### src/rtl/reg_port_arbiter_pkg.sv
// Shared definitions for the register-file command-port arbiter.
//   NREQ : number of requesters (fixed at 2)
//   AW   : register address width
//   DW   : register data width
//   tag_t: in-flight read tag {valid, requester id}
package reg_port_arbiter_pkg;

    localparam int unsigned NREQ = 2;
    localparam int unsigned AW   = 5;
    localparam int unsigned DW   = 32;

    typedef struct packed {
        logic v;
        logic id;
    } tag_t;

endpackage

### src/rtl/reg_port_arbiter_rr_arb2.sv
// Combinational 2-way round-robin arbiter with ownership lock.
//   i_req    : request per requester
//   i_lock   : requester wants to keep ownership after this grant
//   i_prio   : requester favoured when both request while unlocked
//   i_locked : a lock is active
//   i_owner  : current lock owner
//   o_gnt    : one-hot grant (zero when nothing is granted)
//   o_winner : index of the granted requester (meaningful only when o_gnt != 0)
//   o_hold   : the granted requester is asking to keep the lock
module reg_port_arbiter_rr_arb2 (
    input  logic [1:0] i_req,
    input  logic [1:0] i_lock,
    input  logic       i_prio,
    input  logic       i_locked,
    input  logic       i_owner,
    output logic [1:0] o_gnt,
    output logic       o_winner,
    output logic       o_hold
);

    logic w_win;
    logic w_valid;

    always_comb begin
        w_win   = 1'b0;
        w_valid = 1'b0;
        if (i_locked) begin
            // Only the owner may win; the other request is ignored.
            w_win   = i_owner;
            w_valid = i_req[i_owner];
        end else begin
            w_valid = |i_req;
            case (i_req)
                2'b10:   w_win = 1'b1;
                2'b11:   w_win = i_prio;
                default: w_win = 1'b0;
            endcase
        end
    end

    assign o_winner = w_win;
    assign o_gnt    = w_valid ? (w_win ? 2'b10 : 2'b01) : 2'b00;
    assign o_hold   = w_valid & i_lock[w_win];

endmodule

### src/rtl/reg_port_arbiter.sv
// Two-requester arbiter/sequencer for the register-file command port.
// Grants one command per cycle, registers it onto the rf_* port, and tags it
// so the read data returned two cycles later is flagged to its requester.
//   i_clk, i_rst            : clock, asynchronous active-high reset
//   i_req/i_lock/i_we       : per-requester request, lock, write enable
//   i_rs*/i_rt*/i_rd*       : per-requester read A / read B / write addresses
//   i_wdata*                : per-requester write data
//   o_gnt                   : one-hot grant, same cycle as the request
//   o_rvalid                : read data valid for that requester
//   o_rdata_a/o_rdata_b     : shared read data (pass-through of i_rf_a/i_rf_b)
//   o_rf_*                  : registered register-file command port
//   i_rf_a/i_rf_b           : register-file registered read outputs
module reg_port_arbiter
    import reg_port_arbiter_pkg::*;
(
    input  logic            i_clk,
    input  logic            i_rst,
    input  logic [NREQ-1:0] i_req,
    input  logic [NREQ-1:0] i_lock,
    input  logic [NREQ-1:0] i_we,
    input  logic [AW-1:0]   i_rs0,
    input  logic [AW-1:0]   i_rs1,
    input  logic [AW-1:0]   i_rt0,
    input  logic [AW-1:0]   i_rt1,
    input  logic [AW-1:0]   i_rd0,
    input  logic [AW-1:0]   i_rd1,
    input  logic [DW-1:0]   i_wdata0,
    input  logic [DW-1:0]   i_wdata1,
    output logic [NREQ-1:0] o_gnt,
    output logic [NREQ-1:0] o_rvalid,
    output logic [DW-1:0]   o_rdata_a,
    output logic [DW-1:0]   o_rdata_b,
    output logic            o_rf_reg_write,
    output logic [AW-1:0]   o_rf_rs,
    output logic [AW-1:0]   o_rf_rt,
    output logic [AW-1:0]   o_rf_rd,
    output logic [DW-1:0]   o_rf_write_data,
    input  logic [DW-1:0]   i_rf_a,
    input  logic [DW-1:0]   i_rf_b
);

    logic          r_prio;
    logic          r_locked;
    logic          r_owner;
    tag_t          r_tag1;
    tag_t          r_tag2;
    logic          r_rf_reg_write;
    logic [AW-1:0] r_rf_rs;
    logic [AW-1:0] r_rf_rt;
    logic [AW-1:0] r_rf_rd;
    logic [DW-1:0] r_rf_write_data;

    logic [1:0] w_gnt;
    logic       w_winner;
    logic       w_hold;
    logic       w_gnt_any;
    logic       w_prio_d;
    logic       w_locked_d;
    logic       w_owner_d;

    reg_port_arbiter_rr_arb2 u_arb (
        .i_req    (i_req),
        .i_lock   (i_lock),
        .i_prio   (r_prio),
        .i_locked (r_locked),
        .i_owner  (r_owner),
        .o_gnt    (w_gnt),
        .o_winner (w_winner),
        .o_hold   (w_hold)
    );

    assign w_gnt_any = |w_gnt;

    always_comb begin
        w_prio_d   = r_prio;
        w_locked_d = r_locked;
        w_owner_d  = r_owner;
        if (r_locked) begin
            // Release when the owner stops requesting or takes a grant
            // without lock; the non-owner then has priority.
            if (!i_req[r_owner] || (w_gnt_any && !w_hold)) begin
                w_locked_d = 1'b0;
                w_prio_d   = ~r_owner;
            end
        end else if (w_gnt_any) begin
            w_prio_d = ~w_winner;
            if (w_hold) begin
                w_locked_d = 1'b1;
                w_owner_d  = w_winner;
            end
        end
    end

    always_ff @(posedge i_clk or posedge i_rst) begin
        if (i_rst) begin
            r_prio          <= 1'b0;
            r_locked        <= 1'b0;
            r_owner         <= 1'b0;
            r_tag1          <= '0;
            r_tag2          <= '0;
            r_rf_reg_write  <= 1'b0;
            r_rf_rs         <= '0;
            r_rf_rt         <= '0;
            r_rf_rd         <= '0;
            r_rf_write_data <= '0;
        end else begin
            r_prio         <= w_prio_d;
            r_locked       <= w_locked_d;
            r_owner        <= w_owner_d;
            r_rf_reg_write <= w_gnt_any & i_we[w_winner];
            if (w_gnt_any) begin
                r_rf_rs         <= w_winner ? i_rs1 : i_rs0;
                r_rf_rt         <= w_winner ? i_rt1 : i_rt0;
                r_rf_rd         <= w_winner ? i_rd1 : i_rd0;
                r_rf_write_data <= w_winner ? i_wdata1 : i_wdata0;
            end
            r_tag1 <= '{v: w_gnt_any, id: w_winner};
            r_tag2 <= r_tag1;
        end
    end

    // Grant is combinational; hold it low while reset is asserted.
    assign o_gnt           = i_rst ? 2'b00 : w_gnt;
    assign o_rvalid        = r_tag2.v ? (r_tag2.id ? 2'b10 : 2'b01) : 2'b00;
    assign o_rdata_a       = i_rf_a;
    assign o_rdata_b       = i_rf_b;
    assign o_rf_reg_write  = r_rf_reg_write;
    assign o_rf_rs         = r_rf_rs;
    assign o_rf_rt         = r_rf_rt;
    assign o_rf_rd         = r_rf_rd;
    assign o_rf_write_data = r_rf_write_data;

endmodule

### config.mk
export PLATFORM = asap7
export DESIGN_NAME = reg_port_arbiter
export DESIGN_NICKNAME = d
export VERILOG_FILES = /design/src/rtl/reg_port_arbiter_pkg.sv /design/src/rtl/reg_port_arbiter_rr_arb2.sv /design/src/rtl/reg_port_arbiter.sv
export SDC_FILE = /design/constraint.sdc
export NUM_CORES = 1
export LEC_CHECK = 0
export BUFFER_PORTS_ARGS = -buffer_cell BUFx2_ASAP7_75t_R
export CELL_PAD_IN_SITES_DETAIL_PLACEMENT = 0
export CELL_PAD_IN_SITES_GLOBAL_PLACEMENT = 1
export CORE_MARGIN = 2
export CORE_UTILIZATION = 33
export CORNER = BC
export DETAILED_ROUTE_END_ITERATION = 10
export PLACE_DENSITY_LB_ADDON = 0.1
export SKIP_LAST_GASP = 1
export SYNTH_ARGS = -nofsm -noshare
export SYNTH_HDL_FRONTEND = slang
export SYNTH_HIERARCHICAL = 1
export SYNTH_MINIMUM_KEEP_SIZE = 0
export SYNTH_SLANG_ARGS = --single-unit
### constraint.sdc
# times in ps, capacitances in fF
create_clock -name i_clk -period 550 [get_ports i_clk]
set_input_delay 110 -clock i_clk [delete_from_list [all_inputs] [get_ports i_clk]]
set_output_delay 110 -clock i_clk [all_outputs]
set_load 1 [all_outputs]
==> flow_summary.json, run 1 <==
{
  "ys_types": 24,
  "grt_start_max_net_pins": 56,
  "die_area_um2": 268,
  "clockRootBuffer": "BUFx4",
  "synth-simple-area-share_pct": 20.7,
  "wl_per_cell_um": 2.02,
  "final_common_cell": "BUFx2",
  "peakVddDrop_mv": 3.21,
  "cpPeakStageDelay_ps": 63,
  "wl_mm": 1.31,
  "placed_cells": 641,
  "cp_num_cells": 7,
  "tightest_slew_ps": 146,
  "cts_max_level": 2,
  "antenna_cells": 0,
  "start_util_pct": 33.7,
  "drive_gt1_share_pct": 49.9,
  "synth-seq-area-share_pct": 41.3,
  "place.gp.congestion": 0.532,
  "synth_compound_area_share_pct": 19.6,
  "syn_to_final_growth_pct": 21.5,
  "core_um2": 150,
  "path_class": "reg -> out",
  "avgSynthCellArea_um2": 0.118,
  "critPathCaptureType": "output pin",
  "max_cap_violations": 0,
  "synthCells": 427,
  "critical_path_peak_fanout": 53,
  "grt_use_total_pct": 5.85,
  "required_ps": 440,
  "slew_headroom_pct": 54.5,
  "crit_start": "r_locked",
  "critical_path.cell_chain": "INVx1, INVx2, OA211x2, OR2x6, AND2x4, AND2x2, BUFx2",
  "crit_path_end": "o_gnt[1]",
  "cp_top_family": "simple AND/OR/NAND/NOR gates",
  "insertion_delay_ps": 44,
  "finalCriticalPeriod_ps": 379,
  "period_share_pct": 69.0,
  "status": "finished, final reports clean",
  "synth_comb_area_leader": "simple AND/OR/NAND/NOR gates",
  "finalHoldViolations": 0,
  "finalSetupTns_ps": 0,
  "leakage_nw": 30.9,
  "grt-ovfl-total": 0,
  "cts_buffers": 5,
  "num_vias": 3718,
  "cts_num_sinks": 55,
  "cts.clk_slew.worst_paths_ps": 22,
  "hpwl_mm": 1.02,
  "timing.rr.start": "r_locked",
  "path_buf_inv": 3,
  "cts_tree": "built",
  "die_h_um": 16.4,
  "final_max_slew_viol_count": 0,
  "drtIter0Drc": 44,
  "synthAdderAreaFrac_pct": 0,
  "stdcell_count": 649,
  "avgViaCountPerCell": 5.73,
  "max-clock-path-buffers": 2,
  "setup_viol": 0,
  "synth_seq_cells": 55,
  "r2r_end": "r_owner",
  "die_x_um": 16.4,
  "finClkSkew_ps": 2.62,
  "nets": 724,
  "port_buffers": 153,
  "rrSetupSlack_ps": 221,
  "fmax_ghz": 2.64,
  "synth-xor-area-share_pct": 0,
  "cts_resized": 0,
  "hp-class": "reg -> reg",
  "postCtsSetupRepairBufs": 0,
  "first_global_vias": 3692,
  "critPathSlowestCell": "DFFASRHQNx1",
  "rsz0062_at_grt": "no",
  "crit_path_start_kind": "register",
  "power_density_nw_per_um2": 16100,
  "ys_warn_count": 33,
  "cts_hold_buffers": 0,
  "crit_arrival_ps": 269,
  "syn_area_um2": 50.4,
  "rows": 45,
  "final_cell_mix": "BUFx2 (153), AND2x2 (104), AO21x1 (97)",
  "final_antenna_net_count": 0,
  "drc": 0,
  "grt_first_pass_wirelength_mm": 1.99,
  "rr_worst_depth": 10,
  "drt_first_pass_iters": 3,
  "io_pins": 282
}
## synth_stat cells
cell type	number	area, µm²
AND2x2	104	9.10
AND2x4	1	0.146
AND3x1	4	0.350
AND3x2	1	0.102
AO21x1	97	8.49
AOI211x1	2	0.350
AOI21x1	2	0.233
AOI22x1	1	0.146
BUFx2	78	5.69
BUFx3	3	0.262
BUFx4f	2	0.233
BUFx6f	2	0.292
DFFASRHQNx1	55	20.8
INVx1	58	2.54
INVx2	4	0.233
NOR2x1	2	0.175
NOR2x2	1	0.146
NOR3x1	1	0.160
OA211x2	1	0.117
OA21x2	3	0.306
OAI21x1	2	0.233
OR2x6	1	0.175
OR3x1	1	0.0875
TIEHIx1	1	0.0437
## power breakdown
group / switching, mW / internal (mW)
logic: 0.286 / 0.321
registers: 0.0274 / 0.263
clock network: 0.0477 / 0.0434
total: 0.361 / 0.628
## how the worst min path moves through the flow
| stage | to | from | depth (start not counted) | slack (ps) |
|---|---|---|---|---|
| 2_1_floorplan | r_tag2[0] | r_tag1[0] | 1 | 31 |
| 3_3_place_gp | r_tag2[1] | r_tag1[1] | 1 | 31 |
| 3_5_place_dp | r_tag2[0] | r_tag1[0] | 1 | 31 |
| 4_1_cts | r_tag2[0] | r_tag1[0] | 1 | 32 |
| 5_1_grt | r_tag2[0] | r_tag1[0] | 1 | 33 |
| 6_report | r_tag2[0] | r_tag1[0] | 1 | 31 |
## registers in the layout, summed over array words and instances (netlist names)
name,count
o_rf_write_data,32
o_rf_rd,5
o_rf_rs,5
o_rf_rt,5
r_tag1,2
r_tag2,2
o_rf_reg_write,1
r_locked,1
r_owner,1
r_prio,1
## metal layers
metal | track usage (%) | wire (µm) | part of all wire (%)
M7 | 0 | 0 | 0
M2 | 10.8 | 448 | 34
M6 | 0.186 | 1 | 0.076
M4 | 3.29 | 159 | 12
M5 | 4.17 | 171 | 13
M3 | 10.7 | 531 | 40
## layout make-up
class,count,area [µm²]
tie cells,55,2.41
well taps,90,2.62
clock inverters,1,0.0729
clock buffers,7,0.919
multi-input cells,224,20.3
fillers,856,88.3
inverters,62,2.77
repair buffers,155,11.3
flip-flops and latches,55,20.8
## cell families (layout without fill, tap and decap cells)
kind of cell    after synthesis  in the layout
compound gates              108            108
buf+inv                     147            225
flops                        55             55
other cells                   1             55
simple gates                116            116
## per-stage QoR
step | instance area [µm²] | utilization (%) | total power, mW | setup WS [ps] | hold slack, ps
floorplan | 52.8 | - | 0.810 | 174 | 30.8
global placement | 60.3 | 40.3 | 0.911 | 182 | 31.0
detailed placement | 60.3 | 40.3 | 0.914 | 180 | 31.1
CTS | 61.3 | 41.0 | 1.00 | 167 | 31.5
global route | 61.3 | 41.0 | 1.04 | 161 | 33.2
finish | 61.3 | 41.0 | 0.989 | 171 | 31.4
No activity file was read; power rests on OpenSTA's default activity.
==> run 2, diff against run 1 <==
--- a/config.mk
+++ b/config.mk
@@ -5,11 +5,12 @@
 export SDC_FILE = /design/constraint.sdc
 export NUM_CORES = 1
 export LEC_CHECK = 0
+export ABC_AREA = 1
 export BUFFER_PORTS_ARGS = -buffer_cell BUFx2_ASAP7_75t_R
 export CELL_PAD_IN_SITES_DETAIL_PLACEMENT = 0
 export CELL_PAD_IN_SITES_GLOBAL_PLACEMENT = 1
 export CORE_MARGIN = 2
-export CORE_UTILIZATION = 33
+export CORE_UTILIZATION = 28
 export CORNER = BC
 export DETAILED_ROUTE_END_ITERATION = 10
 export PLACE_DENSITY_LB_ADDON = 0.1
==> constraint.sdc (replaced) <==
# times in ps, capacitances in fF
create_clock -name i_clk -period 330 [get_ports i_clk]
set_input_delay 66 -clock i_clk [delete_from_list [all_inputs] [get_ports i_clk]]
set_output_delay 66 -clock i_clk [all_outputs]
set_load 1 [all_outputs]
==> flow_summary.json, run 2 <==
{
  "avgSynthCellArea_um2": 0.127,
  "cts_buffers": 5,
  "die_area_um2": 297,
  "period_share_pct": 90.9,
  "ys_types": 20,
  "synthTopCellsByCount": "BUFx2 (81), INVx1 (63), DFFASRHQNx1 (55)",
  "slew_headroom_pct": 59.2,
  "drt_first_pass_iters": 4,
  "cpPeakStageDelay_ps": 56,
  "synth_ff_type": "DFFASRHQNx1",
  "fmax_ghz": 3.33,
  "path_buf_inv": 3,
  "crit_arrival_ps": 234,
  "synth_seq_cells": 55,
  "cts_resized": 0,
  "status": "finished, final reports clean",
  "tightest_slew_ps": 131,
  "grt_use_total_pct": 5.73,
  "clockRootBuffer": "BUFx4",
  "power_density_nw_per_um2": 25900,
  "start_util_pct": 28.8,
  "die_h_um": 17.2,
  "dr_wl_m3_um": 530,
  "num_vias": 3751,
  "path_class": "reg -> out",
  "hold_end": "r_tag2[0]",
  "die_x_um": 17.2,
  "final_max_slew_viol_count": 0,
  "final_core_util_pct": 35.6,
  "place.gp.congestion": 0.525,
  "syn_to_final_growth_pct": 23.9,
  "critical_path_peak_fanout": 5,
  "grt_start_max_net_pins": 56,
  "critical_path.cell_chain": "INVx1, NAND2x1, INVx1, OA21x2, NOR2x1, AND2x2, BUFx2",
  "finClkSkew_ps": 3.41,
  "final_antenna_net_count": 0,
  "cts_tree": "built",
  "avgViaCountPerCell": 6.04,
  "max_cap_violations": 0,
  "drtIter0Drc": 85,
  "finalHoldViolations": 0,
  "synth_most_common_cell": "BUFx2",
  "cpMostUsedCell": "INVx1",
  "largest_reg_flops": 32,
  "async_flop_share_pct": 100,
  "cp_top_family": "flip-flops",
  "cp_num_cells": 7,
  "rsz0062_at_grt": "no",
  "core_um2": 171,
  "wl_mm": 1.45,
  "placed_area_um2": 59.9,
  "rrSetupSlack_ps": 36,
  "rr_worst_depth": 9,
  "hp-class": "reg -> reg",
  "syn_area_um2": 49.1,
  "first_global_vias": 3569,
  "stdcell_count": 621,
  "grt_first_pass_wirelength_mm": 2.13,
  "nets": 690,
  "placed_cells": 613,
  "r2r_end": "o_rf_write_data[8]",
  "cts.clk_slew.worst_paths_ps": 23,
  "timing.rr.start": "r_locked",
  "cts_num_sinks": 55,
  "fill_cells": 880,
  "route.m4.wl_um": 220,
  "leakage_nw": 28.2,
  "cts_max_level": 2,
  "setup_viol": 0,
  "final_cell_mix": "BUFx2 (154), INVx1 (63), DFFASRHQNx1 (55), TIEHIx1 (55), AND2x2 (50)",
  "design_area_um2": 60.8,
  "postCtsSetupRepairBufs": 0,
  "min_path_cells": 1,
  "critPathSlowestCell": "DFFASRHQNx1",
  "io_pins": 282,
  "final_common_cell": "BUFx2",
  "drive_gt1_share_pct": 52.2,
  "synth_top_area_cell": "DFFASRHQNx1",
  "ys_warn_count": 33,
  "port_buffers": 153,
  "grt-ovfl-total": 0,
  "peakVddDrop_mv": 4.22,
  "max-clock-path-buffers": 2,
  "antenna_cells": 0,
  "hpwl_mm": 1.08,
  "wl_per_cell_um": 2.33,
  "required_ps": 264,
  "cts_hold_buffers": 0,
  "wl_m2_um": 566,
  "synth-seq-area-share_pct": 42.4,
  "finalCriticalPeriod_ps": 300,
  "critPathCaptureType": "output pin",
  "synth_area_leaders": "DFFASRHQNx1 (42%), OA22x2 (14%), BUFx2 (12%)",
  "synthCells": 386,
  "min_from": "r_tag1[0]",
  "drc": 0,
  "crit_path_start_kind": "register",
  "rows": 48,
  "synthDominantCellAreaShare_pct": 42.4,
  "insertion_delay_ps": 46,
  "finalSetupTns_ps": 0
}
-- run 2: final cells by class --
class	instances	area (µm²)	share of cell area [%]
sequential	55	20.8	34.3
multi-input combinational	181	19.1	31.4
timing repair buffer	161	11.9	19.6
inverter	65	2.89	4.74
tap	96	2.80	4.60
tie	55	2.41	3.95
clock buffer	7	0.816	1.34
clock inverter	1	0.0875	0.144
-- run 2: logic make-up (layout without fill, tap and decap cells) --
logic type / Yosys count / in the layout / synth area share [%]
AND/OR/NAND/NOR: 73 / 73 / 13.4
buffers and inverters: 149 / 234 / 18.6
flip-flops: 55 / 55 / 42.4
AO/OA/AOI/OAI: 108 / 108 / 25.5
other: 1 / 55 / 0.0890
-- run 2: how the worst max path moves through the flow --
stage / from / end / slack [ps]
detailed placement: r_locked / o_rf_write_data[9] / 41
floorplan: i_rst / o_gnt[0] / 44
CTS: r_locked / o_gnt[0] / 28
global route: r_locked / o_gnt[0] / 20
global placement: r_locked / o_rf_write_data[3] / 44
finish: r_locked / o_gnt[0] / 30
-- run 2: where the power goes --
group	total [mW]	leakage, nW	switching [mW]	internal, mW
Combinational	0.930	20.9	0.445	0.485
Clock	0.147	0.718	0.0845	0.0630
Sequential	0.499	6.59	0.0428	0.456
Total	1.58	28.2	0.573	1.00
-- run 2: layer usage --
metal  track usage, %  share of wire [%]  vias to the layer above
M5               2.84                8.4                       46
M3               8.89                 37                      257
M6              0.535               0.62                        0
M1                  -                  -                     1384
M2               12.0                 39                     1904
M4               4.62                 15                      160
M7                  0                  0                        -
-- run 2: through the flow --
stage	power, mW	hold slack (ps)	setup slack [ps]
4_1_cts	1.60	29.7	27.6
2_1_floorplan	1.24	30.8	43.7
3_3_place_gp	1.46	31.0	43.9
5_1_grt	1.65	28.8	20.2
6_report	1.58	31.0	30.0
3_5_place_dp	1.46	31.3	40.8
==> run 3, diff against run 2 <==
--- a/config.mk
+++ b/config.mk
@@ -8,9 +8,9 @@
 export ABC_AREA = 1
 export BUFFER_PORTS_ARGS = -buffer_cell BUFx2_ASAP7_75t_R
 export CELL_PAD_IN_SITES_DETAIL_PLACEMENT = 0
-export CELL_PAD_IN_SITES_GLOBAL_PLACEMENT = 1
+export CELL_PAD_IN_SITES_GLOBAL_PLACEMENT = 2
 export CORE_MARGIN = 2
-export CORE_UTILIZATION = 28
+export CORE_UTILIZATION = 21
 export CORNER = BC
 export DETAILED_ROUTE_END_ITERATION = 10
 export PLACE_DENSITY_LB_ADDON = 0.1
==> flow_summary.json, run 3 (synthesis gave the netlist of run 2 again) <==
{
  "wl_mm": 1.50,
  "cts_hold_buffers": 0,
  "avgViaCountPerCell": 5.93,
  "insertion_delay_ps": 45,
  "start_util_pct": 21.3,
  "fill_cells": 1143,
  "finalHoldViolations": 0,
  "rows": 56,
  "largest_reg_flops": 32,
  "finalCriticalPeriod_ps": 299,
  "cts_resized": 0,
  "postCtsSetupRepairBufs": 0,
  "cpMostUsedCell": "INVx1",
  "crit_arrival_ps": 233,
  "grt-ovfl-total": 0,
  "io_pins": 282,
  "critical_path.cell_chain": "INVx1, NAND2x1, INVx1, OA21x2, NOR2x1, AND2x2, BUFx2",
  "grt_use_total_pct": 4.74,
  "cts_tree": "built",
  "grt_start_max_net_pins": 55,
  "cts_max_level": 2,
  "hold_slack_ps": 18.6,
  "die_x_um": 19.3,
  "max-clock-path-buffers": 2,
  "cts.clk_slew.worst_paths_ps": 22,
  "final_core_util_pct": 26.7,
  "max_cap_violations": 0,
  "antenna_cells": 0,
  "cp_top_family": "flip-flops",
  "final_cell_mix": "BUFx2 (153), INVx1 (62), DFFASRHQNx1 (55), TIEHIx1 (55), AND2x2 (50)",
  "critPathCaptureType": "output pin",
  "cpPeakStageDelay_ps": 56,
  "first_global_vias": 3659,
  "path_buf_inv": 3,
  "final_common_cell": "BUFx2",
  "finClkSkew_ps": 2.87,
  "hpwl_mm": 1.15,
  "grt_first_pass_wirelength_mm": 2.17,
  "die_h_um": 19.3,
  "slew_headroom_pct": 72.9,
  "rsz0062_at_grt": "no",
  "drt_first_pass_iters": 3,
  "fmax_ghz": 3.35,
  "required_ps": 264,
  "drc": 0,
  "wl_per_cell_um": 2.36,
  "leakage_nw": 28.3,
  "path_class": "reg -> out",
  "die_area_um2": 372,
  "tightest_slew_ps": 86.8,
  "power_density_nw_per_um2": 25800,
  "hp-class": "in -> async",
  "peakVddDrop_mv": 3.40,
  "cts_buffers": 5,
  "setup_viol": 0,
  "nets": 689,
  "final_max_slew_viol_count": 0,
  "drive_gt1_share_pct": 52.2,
  "period_share_pct": 90.5,
  "place.gp.congestion": 0.526,
  "critical_path_peak_fanout": 5,
  "final_antenna_net_count": 0,
  "status": "finished, final reports clean",
  "clockRootBuffer": "BUFx4",
  "power_mw": 1.58,
  "syn_to_final_growth_pct": 24.9,
  "drtIter0Drc": 76,
  "core_um2": 230,
  "crit_path_start_kind": "register",
  "num_vias": 3764,
  "port_buffers": 153,
  "critPathSlowestCell": "DFFASRHQNx1",
  "cts_num_sinks": 55,
  "finalSetupTns_ps": 0
}
[run 3: metrics by stage]
step | setup slack (ps) | cell area, µm² | cells
2_1_floorplan | 43.7 | 51.5 | 440
4_1_cts | 29.0 | 61.4 | 635
3_3_place_gp | 54.7 | 60.4 | 628
6_report | 31.4 | 61.4 | 635
3_5_place_dp | 54.7 | 60.4 | 628
5_1_grt | 21.8 | 61.4 | 635
[run 3: area by class of cell]
cell class	instances	area, µm²	share of cell area (%)
tie	55	2.41	3.92
inverter	65	2.90	4.73
clock buffer	7	0.919	1.50
tap	112	3.27	5.32
timing repair buffer	160	11.9	19.5
sequential	55	20.8	34.0
multi-input combinational	181	19.1	31.1
[run 3: final timing paths]
| path | from | end | slack, ps | depth (start not counted) |
|---|---|---|---|---|
| worst max-delay path | r_locked | o_gnt[0] | 31 | 7 |
| worst min-delay path | i_rst | o_rf_write_data[15] | 19 | 2 |
| worst max register to register | r_locked | r_prio | 54 | 12 |
| worst min register to register | r_tag1[1] | r_tag2[1] | 31 | 1 |
| max in group asynchronous | i_rst | o_rf_write_data[20] | 252 | 3 |
| min in group i_clk | r_tag1[1] | r_tag2[1] | 31 | 1 |
[run 3: layer usage]
metal	track usage (%)	vias to the layer above	wire, µm
M4	2.87	153	186
M1	-	1381	-
M3	8.09	285	596
M6	0.214	0	4
M5	2.29	28	120
M7	0	-	0
M2	10.2	1917	592
[run 3: where the power goes]
group | internal (mW) | switching [mW]
clock | 0.0708 | 0.0806
combinational | 0.486 | 0.449
sequential | 0.456 | 0.0431
total | 1.01 | 0.572
[run 3: worst register-to-register path: stages (launching register included)]
cell,delay (ps)
DFFASRHQNx1,56
INVx1,29
NAND2x1,21
INVx1,13
OA21x2,24
NOR2x1,14
NOR2x2,13
INVx2,22
BUFx6f,32
NAND2x1,17
AOI21x1,10
NAND2x1,8
NAND2x1,8
